===== src/rtl/uart_transmitter_pkg.sv =====
// Shared definitions for the UART transmit path: frame states, data width,
// and the bit-period computation.
package uart_transmitter_pkg;

    localparam int unsigned UART_DATA_BITS = 8;

    typedef enum logic [1:0] {
        IDLE  = 2'd0,
        START = 2'd1,
        DATA  = 2'd2,
        STOP  = 2'd3
    } tx_state_t;

    // Clock cycles per line bit (integer division, truncating).
    function automatic int unsigned symbol_edge_time(input int unsigned clock_freq,
                                                     input int unsigned baud_rate);
        return clock_freq / baud_rate;
    endfunction

endpackage


===== src/rtl/uart_transmitter_sync_fifo.sv =====
// Synchronous first-word-fall-through FIFO with registered full/empty flags.
module sync_fifo #(
    parameter int unsigned WIDTH = 8,
    parameter int unsigned DEPTH = 4
) (
    input  logic             clk,
    input  logic             reset,
    input  logic             wr_en,
    input  logic [WIDTH-1:0] din,
    output logic             full,
    input  logic             rd_en,
    output logic [WIDTH-1:0] dout,
    output logic             empty
);

    localparam int unsigned AW = (DEPTH > 1) ? $clog2(DEPTH) : 1;
    localparam logic [AW:0] FULL_COUNT = (AW + 1)'(DEPTH);

    logic [WIDTH-1:0] r_mem [DEPTH];
    logic [AW-1:0]    r_wr_ptr;
    logic [AW-1:0]    r_rd_ptr;
    logic [AW:0]      r_count;
    logic             r_full;
    logic             r_empty;

    logic             w_push;
    logic             w_pop;
    logic [AW:0]      w_count_next;

    assign w_push = wr_en && !r_full;
    assign w_pop  = rd_en && !r_empty;

    // Occupancy after this cycle's push/pop; simultaneous push and pop leave it unchanged.
    always_comb begin
        w_count_next = r_count;
        case ({w_push, w_pop})
            2'b10:   w_count_next = r_count + 1'b1;
            2'b01:   w_count_next = r_count - 1'b1;
            default: w_count_next = r_count;
        endcase
    end

    // Pointers, occupancy and flags; flags are derived from the next count so they are pure flops.
    always_ff @(posedge clk) begin
        if (reset) begin
            r_wr_ptr <= '0;
            r_rd_ptr <= '0;
            r_count  <= '0;
            r_full   <= 1'b0;
            r_empty  <= 1'b1;
        end else begin
            if (w_push) r_wr_ptr <= r_wr_ptr + 1'b1;
            if (w_pop)  r_rd_ptr <= r_rd_ptr + 1'b1;
            r_count <= w_count_next;
            r_full  <= (w_count_next == FULL_COUNT);
            r_empty <= (w_count_next == '0);
        end
    end

    // Storage write; contents need no reset because empty gates every read.
    always_ff @(posedge clk) begin
        if (w_push) r_mem[r_wr_ptr] <= din;
    end

    assign dout  = r_mem[r_rd_ptr];
    assign full  = r_full;
    assign empty = r_empty;

endmodule


===== src/rtl/uart_transmitter.sv =====
// UART transmitter: 8N1, LSB first, fed from a ready/valid port through a
// small FIFO. Back-to-back frames carry no idle bit between them.
module uart_transmitter
    import uart_transmitter_pkg::*;
#(
    parameter int unsigned CLOCK_FREQ = 125_000_000,
    parameter int unsigned BAUD_RATE  = 115_200,
    parameter int unsigned FIFO_DEPTH = 4
) (
    input  logic       clk,
    input  logic       reset,
    input  logic [7:0] data_in,
    input  logic       data_in_valid,
    output logic       data_in_ready,
    output logic       serial_out,
    output logic       busy
);

    localparam int unsigned SYMBOL_EDGE_TIME = symbol_edge_time(CLOCK_FREQ, BAUD_RATE);
    localparam int unsigned BAUD_W    = (SYMBOL_EDGE_TIME > 1) ? $clog2(SYMBOL_EDGE_TIME) : 1;
    localparam logic [BAUD_W-1:0] BAUD_LAST = BAUD_W'(SYMBOL_EDGE_TIME - 1);
    localparam logic [2:0]        LAST_BIT  = 3'(UART_DATA_BITS - 1);

    tx_state_t                 r_state;
    tx_state_t                 w_state_next;
    logic [BAUD_W-1:0]         r_baud_cnt;
    logic [BAUD_W-1:0]         w_baud_cnt_next;
    logic [2:0]                r_bit_idx;
    logic [2:0]                w_bit_idx_next;
    logic [UART_DATA_BITS-1:0] r_shift;
    logic [UART_DATA_BITS-1:0] w_shift_next;
    logic                      r_serial;
    logic                      r_line_active;
    logic                      w_line;
    logic                      w_bit_end;

    logic                      w_fifo_full;
    logic                      w_fifo_empty;
    logic                      w_fifo_pop;
    logic [UART_DATA_BITS-1:0] w_fifo_dout;

    sync_fifo #(
        .WIDTH (UART_DATA_BITS),
        .DEPTH (FIFO_DEPTH)
    ) u_fifo (
        .clk   (clk),
        .reset (reset),
        .wr_en (data_in_valid),
        .din   (data_in),
        .full  (w_fifo_full),
        .rd_en (w_fifo_pop),
        .dout  (w_fifo_dout),
        .empty (w_fifo_empty)
    );

    assign w_bit_end = (r_baud_cnt == BAUD_LAST);

    // Next-state, bit timing, shift and FIFO pop; w_line is the level for the current state.
    always_comb begin
        w_state_next    = r_state;
        w_baud_cnt_next = r_baud_cnt;
        w_bit_idx_next  = r_bit_idx;
        w_shift_next    = r_shift;
        w_fifo_pop      = 1'b0;
        w_line          = 1'b1;

        if (r_state != IDLE) begin
            w_baud_cnt_next = w_bit_end ? '0 : r_baud_cnt + 1'b1;
        end

        case (r_state)
            IDLE: begin
                w_baud_cnt_next = '0;
                if (!w_fifo_empty) begin
                    w_fifo_pop   = 1'b1;
                    w_shift_next = w_fifo_dout;
                    w_state_next = START;
                end
            end
            START: begin
                w_line = 1'b0;
                if (w_bit_end) begin
                    w_bit_idx_next = '0;
                    w_state_next   = DATA;
                end
            end
            DATA: begin
                w_line = r_shift[0];
                if (w_bit_end) begin
                    w_shift_next   = {1'b0, r_shift[UART_DATA_BITS-1:1]};
                    w_bit_idx_next = r_bit_idx + 1'b1;
                    if (r_bit_idx == LAST_BIT) w_state_next = STOP;
                end
            end
            STOP: begin
                w_line = 1'b1;
                if (w_bit_end) begin
                    if (!w_fifo_empty) begin
                        w_fifo_pop   = 1'b1;
                        w_shift_next = w_fifo_dout;
                        w_state_next = START;
                    end else begin
                        w_state_next = IDLE;
                    end
                end
            end
            default: w_state_next = IDLE;
        endcase
    end

    // State, counters, shift register and the glitch-free line flop.
    always_ff @(posedge clk) begin
        if (reset) begin
            r_state       <= IDLE;
            r_baud_cnt    <= '0;
            r_bit_idx     <= '0;
            r_shift       <= '0;
            r_serial      <= 1'b1;
            r_line_active <= 1'b0;
        end else begin
            r_state       <= w_state_next;
            r_baud_cnt    <= w_baud_cnt_next;
            r_bit_idx     <= w_bit_idx_next;
            r_shift       <= w_shift_next;
            r_serial      <= w_line;
            r_line_active <= (r_state != IDLE);
        end
    end

    // The line flop lags the FSM by one cycle; r_line_active keeps busy high
    // until the final stop-bit cycle has actually left serial_out.
    assign busy          = (r_state != IDLE) || !w_fifo_empty || r_line_active;
    assign data_in_ready = !w_fifo_full;
    assign serial_out    = r_serial;

endmodule

===== config.mk =====
export PLATFORM = ihp-sg13g2
export DESIGN_NAME = uart_transmitter
export DESIGN_NICKNAME = d
export VERILOG_FILES = /design/src/rtl/uart_transmitter_pkg.sv /design/src/rtl/uart_transmitter_sync_fifo.sv /design/src/rtl/uart_transmitter.sv
export SDC_FILE = /design/constraint.sdc
export NUM_CORES = 1
export LEC_CHECK = 0
export BUFFER_PORTS_ARGS = -buffer_cell sg13g2_buf_2
export CAP_MARGIN = 30
export CELL_PAD_IN_SITES_DETAIL_PLACEMENT = 1
export CELL_PAD_IN_SITES_GLOBAL_PLACEMENT = 1
export CORE_ASPECT_RATIO = 2
export CORE_MARGIN = 35
export CORE_UTILIZATION = 50
export CTS_CLUSTER_SIZE = 5
export DETAILED_ROUTE_END_ITERATION = 16
export PLACE_DENSITY_LB_ADDON = 0.1
export SLEW_MARGIN = 20
export SYNTH_ARGS = -nofsm -noshare
export SYNTH_HDL_FRONTEND = slang
export SYNTH_SLANG_ARGS = --single-unit

===== constraint.sdc =====
create_clock -name clk -period 1.46 [get_ports clk]
set_input_delay 0 -clock clk [delete_from_list [all_inputs] [get_ports clk]]
set_output_delay 0 -clock clk [all_outputs]
set_load 0.02 [all_outputs]

==> flow_metrics.py, run 1 <==
metrics = {
    "outcome": {
        "status": "finished, violations left",
        "violations": "fanout limit",
    },
    "synthesis": {
        "yosys.area.top_type": "dfrbpq_1",
        "synth_area_leaders": "dfrbpq_1 55%, mux2_1 13%, mux4_1 5.0%",
        "yosysWarnings": 1,
        "synth_top_area_share": 0.5541,
        "synth_area_mm2": 0.006100,
        "syn-instance-count": 285,
        "synth_seq_area_share": 0.5541,
        "synth_flop_cell": "dfrbpq_1",
        "synth_top_cells_by_count": "69 x dfrbpq_1, 43 x mux2_1, 36 x nor2_1",
        "netlist-cell-type-count": 36,
        "avgSynthCellArea_um2": 21.40,
        "yosysMostFrequentCell": "dfrbpq_1",
        "ys_seq_elements": 69,
    },
    "floorplan": {
        "ioPinCount": 14,
        "nWellTaps": 0,
        "initial_utilization": 0.5188,
        "core_area_mm2": 0.01176,
        "die-area_mm2": 0.03350,
        "die_h_um": 226.2,
        "rows": 40,
        "die_w_um": 148.1,
    },
    "final_layout": {
        "seq_area_mm2": 0.003380,
        "layout.nets": 412,
        "multi_input_area_mm2": 0.002522,
        "final_core_util": 0.6525,
        "areaGrowthSynthToFinish_pct": 25.76,
        "drive_above_1_share": 0.1317,
        "antenna_cells": 0,
        "instances_no_fill": 410,
        "fillers": 691,
    },
    "global_routing": {
        "grt_overflow": 0,
        "grt_max_degree": 17,
        "grt_pass1_wl_um": 15910,
        "antenna_found_initial": 0,
        "grt_pass1_vias": 2421,
        "grtUsageTotal": 0.04350,
    },
    "timing": {
        "drv_fanout": 1,
        "tns_ps": 0,
        "relSlewSlack": 0.8788,
        "finalCritPeriodShare": 0.9221,
        "hold_slack_ps": 112.5,
        "worst_pin_slew_ps": 304.0,
        "finClkSkew_ps": 6.584,
        "hold_viol_final": 0,
        "min_period_ps": 1346,
        "grt_setup_unrepaired": "no",
        "drv_slew": 0,
        "fmax_ghz": 0.7428,
        "finalSetupViolations": 0,
    },
    "worst_setup_path": {
        "critPathArrivalTime_ps": 1520,
        "crit_path_end_kind": "flop",
        "critPathLaunchType": "flop",
        "worstPathRequired_ps": 1630,
        "critPathMaxFanout": 6,
        "worstSetupPathType": "flop to flop",
    },
    "placed_design": {
        "io_buffers": 13,
        "dp_hpwl_um": 7366,
        "globalplace.congestion": 0.4769,
        "dp.cells": 372,
    },
    "power": {
        "power_mw": 7.284,
        "max-vdd-ir-drop_uv": 8682,
        "power.density_mw_per_mm2": 949.5,
        "leakage_nw": 272.3,
    },
    "routing": {
        "ant_nets": 0,
        "wl_per_cell_um": 24.05,
        "drt_pre_antenna_iters": 4,
        "routed_wl_um": 9860,
        "drc": 0,
        "drt_iter0_markers": 136,
        "vias": 2214,
        "vias_per_cell": 5.400,
    },
    "cts": {
        "clock_latency_ps": 300,
        "root_buffer": "buf_8",
        "numCtsBuffers": 17,
        "cts_tree": "built",
        "cts_buffer_depth": 2,
        "cts_sinks": 69,
        "htreeDepth": 4,
        "clk_pin_slew_ps": 30,
    },
    "worst_hold_path": {
        "min-delay-path-class": "primary input to flop",
    },
    "job": {
        "drv_cap": 0,
    },
}
-- report_power, final --
part	internal (mW)	switching, mW
clock	1.66	0.668
combinational	0.778	0.530
sequential	3.39	0.253
total	5.83	1.45
-- worst max-delay path, stage by stage, from the launching register on --
cell	delay, ps
dfrbpq_1	220
or2_1	150
nor4_2	180
buf_1	130
a21oi_2	120
buf_2	130
mux2_1	130
xnor2_1	90
nor2_1	70
-- placed cells by master, fill, tap and decap left out, types with 2 or more instances in the layout --
cell type / synthesis / layout
dfrbpq_1: 69 / 69
tiehi: 1 / 69
mux2_1: 43 / 43
nor2_1: 36 / 36
inv_1: 10 / 21
buf_2: 1 / 18
nand2_1: 16 / 16
buf_16: 1 / 16
xnor2_1: 14 / 14
buf_1: 6 / 12
o21ai_1: 11 / 11
nor3_2: 9 / 10
nand3_1: 9 / 9
nor2b_1: 9 / 9
dlygate4sd3_1: 0 / 9
mux4_1: 8 / 8
nor3_1: 6 / 5
xor2_1: 5 / 5
or2_1: 4 / 4
a21oi_1: 4 / 4
nand4_1: 3 / 3
nand3b_1: 2 / 2
nand2b_1: 2 / 2
a22oi_1: 2 / 2
nor2_2: 2 / 2
-- logic make-up (layout without fill, tap and decap cells) --
logic type / Yosys count / count (layout) / synth area share
AO/OA/AOI/OAI: 19 / 19 / 0.03062
XOR/XNOR: 19 / 19 / 0.04521
other: 1 / 69 / 0.001190
buffers and inverters: 21 / 78 / 0.03242
multiplexers: 51 / 51 / 0.1779
flip-flops: 69 / 69 / 0.5541
AND/OR/NAND/NOR: 105 / 105 / 0.1585
-- layer usage --
layer	global-route usage	routed length (µm)
Metal4	0	58
Metal2	0.1260	6431
Metal5	0	0
Metal3	0.05523	3370
-- cell type report --
type                       count  share of cell area
tie                           69             0.06528
clock inverter                11            0.007805
timing repair buffer          39             0.05180
inverter                      11            0.008042
clock buffer                  17             0.09768
sequential                    69              0.4406
multi-input combinational    194              0.3288
-- state kept, by name, indices dropped and copies added (netlist names), named ones only --
name / flops
u_fifo.empty: 1
r_baud_cnt: 11
u_fifo.r_count: 3
r_line_active: 1
serial_out: 1
r_bit_idx: 3
r_shift: 8
u_fifo.full: 1
r_state: 2
u_fifo.r_wr_ptr: 2
u_fifo.r_rd_ptr: 2
u_fifo.r_mem: 32
-- metrics by stage --
stage / setup slack, ps / instance area, µm²
after global routing: 3.129 / 7671
after CTS: 89.01 / 7653
after global placement: 175.5 / 6697
after detailed placement: 121.9 / 6697
final: 113.8 / 7671
after floorplan: 264.1 / 6594
-- path summary, 6_finish.rpt --
check                             startpoint                         endpoint  slack [ps]  cells past startpoint
hold reg to reg      r_shift[7]$_SDFFE_PP0P_          r_shift[7]$_SDFFE_PP0P_         310                      2
hold / removal                 data_in_valid  u_fifo.r_wr_ptr[0]$_SDFFE_PP0P_         110                      5
setup reg to reg  r_baud_cnt[0]$_SDFFE_PP0P_     u_fifo.r_count[1]$_SDFF_PP0_         110                      8
setup / recovery  r_baud_cnt[0]$_SDFFE_PP0P_     u_fifo.r_count[1]$_SDFF_PP0_         110                      8
-- repair_timing --
action	4_1_cts	5_1_grt
hold buffers	9	0
resized for setup	0	3
hold endpoints to repair	34	0
setup buffers	0	1
endpoints found under the setup margin	0	4
Note: power is estimated with default switching activity, not from simulation.
==> run 2, diff against run 1 <==
Settings changed: PLACE_DENSITY_LB_ADDON 0.1 to 0.12, SLEW_MARGIN 20 to 15.
==> flow_metrics.py, run 2 (same netlist as run 1, synthesis figures left out) <==
metrics = {
    "outcome": {
        "status": "finished, violations left",
        "violations": "fanout limit",
    },
    "worst_setup_path": {
        "critPathMaxFanout": 7,
        "worstPathRequired_ps": 1620,
        "critPathLaunch": "r_baud_cnt[1]$_SDFFE_PP0P_",
        "r2r-start": "r_baud_cnt[1]$_SDFFE_PP0P_",
        "critPathArrivalTime_ps": 1500,
        "rr_worst_depth": 7,
        "worst-r2r-setup-slack_ps": 120,
        "endpoint": "u_fifo.empty$_SDFF_PP1_",
        "worstSetupPathType": "flop to flop",
        "rr_endpoint": "u_fifo.empty$_SDFF_PP1_",
        "critPathLaunchType": "flop",
        "crit_path_end_kind": "flop",
    },
    "timing": {
        "worst_pin_slew_ps": 323.4,
        "tns_ps": 0,
        "finalCritPeriodShare": 0.9147,
        "drv_fanout": 1,
        "hold_slack_ps": 10.10,
        "grt_setup_unrepaired": "no",
        "finalSetupViolations": 0,
        "relSlewSlack": 0.8710,
        "drv_slew": 0,
        "fmax_ghz": 0.7488,
        "hold_viol_final": 0,
        "finClkSkew_ps": 4.310,
        "min_period_ps": 1336,
    },
    "routing": {
        "wl_per_cell_um": 25.36,
        "route.metal3.wl_um": 3487,
        "vias_per_cell": 5.543,
        "ant_nets": 0,
        "drt_pre_antenna_iters": 5,
        "drc": 0,
        "metal2_length_um": 6628,
        "routed_wl_um": 10370,
        "wl_metal4_um": 258,
        "drt_iter0_markers": 103,
        "top_layer_used": "Metal4",
        "vias": 2267,
    },
    "global_routing": {
        "grt_pass1_wl_um": 16190,
        "grtUsageTotal": 0.04447,
        "antenna_found_initial": 0,
        "grt_max_degree": 17,
        "grt_pass1_vias": 2386,
        "grt_overflow": 0,
    },
    "floorplan": {
        "initial_utilization": 0.5188,
        "rows": 40,
        "die_w_um": 148.1,
        "core_area_mm2": 0.01176,
        "die-area_mm2": 0.03350,
        "die_h_um": 226.2,
        "nWellTaps": 0,
        "ioPinCount": 14,
    },
    "final_layout": {
        "seq_area_mm2": 0.003380,
        "regMostFlops": "u_fifo.r_mem",
        "multi_input_area_mm2": 0.002515,
        "layout_common_cells": "69 x dfrbpq_1, 69 x tiehi, 43 x mux2_1",
        "stdcell_area_mm2": 0.007646,
        "final_core_util": 0.6503,
        "largest_reg_flops": 32,
        "layout.nets": 411,
        "fillers": 676,
        "instances_no_fill": 409,
        "top_regs": "u_fifo.r_mem: 32 flops, r_baud_cnt: 11 flops, r_shift: 8 flops",
        "drive_above_1_share": 0.1271,
        "areaGrowthSynthToFinish_pct": 25.34,
        "antenna_cells": 0,
    },
    "cts": {
        "htreeDepth": 4,
        "cts_tree": "built",
        "root_buffer": "buf_8",
        "numCtsBuffers": 17,
        "cts_sinks": 69,
        "cts_buffer_depth": 2,
        "clock_latency_ps": 290,
        "clk_pin_slew_ps": 30,
    },
    "power": {
        "max-vdd-ir-drop_uv": 16260,
        "leakage_nw": 274.6,
        "power.density_mw_per_mm2": 955.1,
    },
    "placed_design": {
        "io_buffers": 13,
        "dp.cells": 371,
        "dpl-instance-area_mm2": 0.006690,
        "dp_hpwl_um": 7463,
        "globalplace.congestion": 0.4710,
    },
    "worst_hold_path": {
        "hold_path_depth": 3,
        "min-delay-path-class": "primary input to flop",
    },
    "job": {
        "drv_cap": 0,
    },
}
-- run 2: changes by cell type in the layout (fill, tap and decap cells not counted), sizes merged --
cell and change:
dlygate4sd3 -1
-- run 2: final cells by class --
cell class                      count  share of cell area
Sequential cell                    69              0.4421
Timing Repair Buffer               38             0.04960
Clock buffer                       17             0.09801
Clock inverter                     11            0.007831
Multi-Input combinational cell    194              0.3289
Tie cell                           69             0.06550
Inverter                           11            0.008068
-- run 2: how the worst min path moves through the flow --
stage / from / end / slack, ps
final: reset / r_baud_cnt[6]$_SDFFE_PP0P_ / 10
after CTS: reset / r_baud_cnt[6]$_SDFFE_PP0P_ / 7
after global placement: data_in[3] / u_fifo.r_mem[3][3]$_DFFE_PP_ / 220
after global routing: reset / r_baud_cnt[7]$_SDFFE_PP0P_ / 30
after detailed placement: data_in[5] / u_fifo.r_mem[2][5]$_DFFE_PP_ / 220
after floorplan: reset / serial_out$_SDFF_PP1_ / 120
-- run 2: critical path, stage by stage, from the launching register on --
cell      delay, ps
dfrbpq_1        210
or2_1           140
nor4_2          180
buf_1           110
a21oi_2         150
or3_1           190
mux2_1          130
o21ai_1          80
-- run 2: through the flow --
| stage | setup WS [ps] | total power [mW] |
|---|---|---|
| CTS | 87.47 | 7.351 |
| floorplan | 264.1 | 4.715 |
| global route | 5.538 | 7.592 |
| detailed placement | 90.78 | 4.955 |
| finish | 124.5 | 7.303 |
| global placement | 138.8 | 4.890 |
-- run 2: power breakdown --
part           internal (mW)  switching [mW]
Clock                   1.66           0.666
Sequential              3.39           0.272
Combinational          0.766           0.545
Total                   5.82            1.48
-- run 2: layer usage --
metal / track usage / up-vias
Metal1: - / 1213
Metal2: 0.1293 / 1030
Metal3: 0.05533 / 24
Metal4: 0.0009229 / 0
Metal5: 0 / -
-- run 2: what timing repair did --
item,CTS,global route
hold endpoints to repair,32,0
resized for setup,0,1
setup buffers,0,2
endpoints found under the setup margin,0,5
hold buffers,8,0
==> run 3, diff against run 2 <==
Settings changed: CORE_MARGIN 35 to 17, REMOVE_ABC_BUFFERS from default to 1.
==> flow_metrics.py, run 3 (same netlist as run 1, synthesis figures left out) <==
metrics = {
    "global_routing": {
        "grt_pass1_wl_um": 16080,
        "grtUsageTotal": 0.07075,
        "antenna_found_initial": 0,
        "grt_max_degree": 17,
        "grt_pass1_vias": 2457,
        "grt_overflow": 0,
    },
    "routing": {
        "ant_nets": 0,
        "drc": 0,
        "wl_per_cell_um": 23.38,
        "drt_iter0_markers": 107,
        "route.metal3.wl_um": 3030,
        "wl_metal4_um": 241,
        "vias": 2209,
        "routed_wl_um": 9608,
        "drt_pre_antenna_iters": 4,
        "metal2_length_um": 6336,
        "vias_per_cell": 5.375,
    },
    "final_layout": {
        "final_core_util": 0.6522,
        "layout.nets": 413,
        "regMostFlops": "u_fifo.r_mem",
        "antenna_cells": 0,
        "top_regs": "u_fifo.r_mem: 32 flops, r_baud_cnt: 11 flops, r_shift: 8 flops",
        "fillers": 693,
        "areaGrowthSynthToFinish_pct": 25.70,
        "instances_no_fill": 411,
        "drive_above_1_share": 0.1241,
        "layout_common_cells": "69 x dfrbpq_1, 69 x tiehi, 43 x mux2_1",
        "largest_reg_flops": 32,
    },
    "worst_setup_path": {
        "critPathLaunchType": "flop",
        "worst-r2r-setup-slack_ps": 110,
        "crit_path_end_kind": "flop",
        "cp_num_buf_inv": 1,
        "rr_worst_depth": 7,
        "crit_family": "simple AND/OR/NAND/NOR gates",
        "critPathMaxFanout": 7,
        "cp_num_cells": 7,
        "worstSetupPathType": "flop to flop",
        "worstPathRequired_ps": 1630,
        "crit_path_max_incr_delay_ps": 210,
        "critPathArrivalTime_ps": 1510,
        "path_cells": "or2_1, nor4_2, and3_2, a21o_2, buf_1, nor2b_1, nor3_2",
        "cpMaxStageDelayCell": "nor4_2",
    },
    "timing": {
        "hold_viol_final": 0,
        "tns_ps": 0,
        "hold_slack_ps": 93.34,
        "finalCritPeriodShare": 0.9229,
        "drv_slew": 0,
        "min_period_ps": 1347,
        "finClkSkew_ps": 5.775,
        "relSlewSlack": 0.8786,
        "finalSetupViolations": 0,
        "fmax_ghz": 0.7422,
        "drv_fanout": 1,
        "grt_setup_unrepaired": "no",
        "worst_pin_slew_ps": 304.4,
    },
    "cts": {
        "numCtsBuffers": 17,
        "cts_tree": "built",
        "root_buffer": "buf_8",
        "clk_pin_slew_ps": 30,
        "cts_sinks": 69,
        "post_cts_resized": 0,
        "cts_setup_buffers": 0,
        "clock_latency_ps": 290,
        "htreeDepth": 4,
        "cts_buffer_depth": 2,
    },
    "floorplan": {
        "die_h_um": 190.2,
        "core_area_mm2": 0.01176,
        "rows": 40,
        "nWellTaps": 0,
        "initial_utilization": 0.5188,
        "die_w_um": 112.1,
        "ioPinCount": 14,
        "die-area_mm2": 0.02132,
    },
    "placed_design": {
        "io_buffers": 13,
        "globalplace.congestion": 0.4565,
        "dp.cells": 374,
        "dp_hpwl_um": 7280,
    },
    "outcome": {
        "status": "finished, violations left",
        "violations": "fanout limit",
    },
    "worst_hold_path": {
        "min-delay-path-class": "primary input to flop",
        "hold_path_depth": 5,
    },
    "power": {
        "max-vdd-ir-drop_uv": 6909,
        "leakage_nw": 269.4,
        "power.density_mw_per_mm2": 948.9,
    },
    "job": {
        "drv_cap": 0,
    },
}
[run 3: cell types whose count changed in the layout (fill, tap and decap cells not counted), sizes merged]
cell,delta
buf,+1
dlygate4sd3,+1
[run 3: power by group]
part           internal [mW]  switching (mW)
Combinational          0.770           0.535
Sequential              3.39           0.258
Clock                   1.66           0.659
Total                   5.82            1.45
[run 3: routing by layer]
layer | GRT usage | up-vias | share of wire
Metal5 | 0 | - | 0
Metal4 | 0 | 0 | 0.025
Metal3 | 0.08281 | 35 | 0.32
Metal2 | 0.2148 | 953 | 0.66
Metal1 | - | 1221 | -
[run 3: area by class of cell]
type	instances	area, µm²	area share
Clock buffer	17	749.3	0.09773
Inverter	11	61.69	0.008045
Multi-Input combinational cell	194	2515	0.3280
Sequential cell	69	3380	0.4408
Clock inverter	11	59.88	0.007809
Timing Repair Buffer	40	401.0	0.05230
Tie cell	69	500.8	0.06531
[run 3: worst paths after layout]
check	to	startpoint
setup / recovery	r_shift[1]$_SDFFE_PP0P_	r_baud_cnt[8]$_SDFFE_PP0P_
hold / removal	u_fifo.r_wr_ptr[1]$_SDFFE_PP0P_	data_in_valid
setup reg to reg	r_shift[1]$_SDFFE_PP0P_	r_baud_cnt[8]$_SDFFE_PP0P_
hold reg to reg	r_shift[7]$_SDFFE_PP0P_	r_shift[7]$_SDFFE_PP0P_
[run 3: worst min-delay path, stage by stage]
cell and delay, ps:
buf_2 60, nor2b_1 80, nand2_1 90, xnor2_1 90, nor2_1 30
[run 3: stage by stage]
stage               power [mW]  setup WS (ps)  area [µm²]
finish                   7.276          112.6        7668
CTS                      7.344          103.1        7668
floorplan                4.614          317.4        6457
global placement         4.900          167.5        6711
detailed placement       4.963          128.1        6711
global route             7.590          11.80        7668
[run 3: repair_timing]
action / in CTS / in global routing
hold buffers: 9 / 0
hold endpoints to repair: 36 / 0
endpoints found under the setup margin: 0 / 0
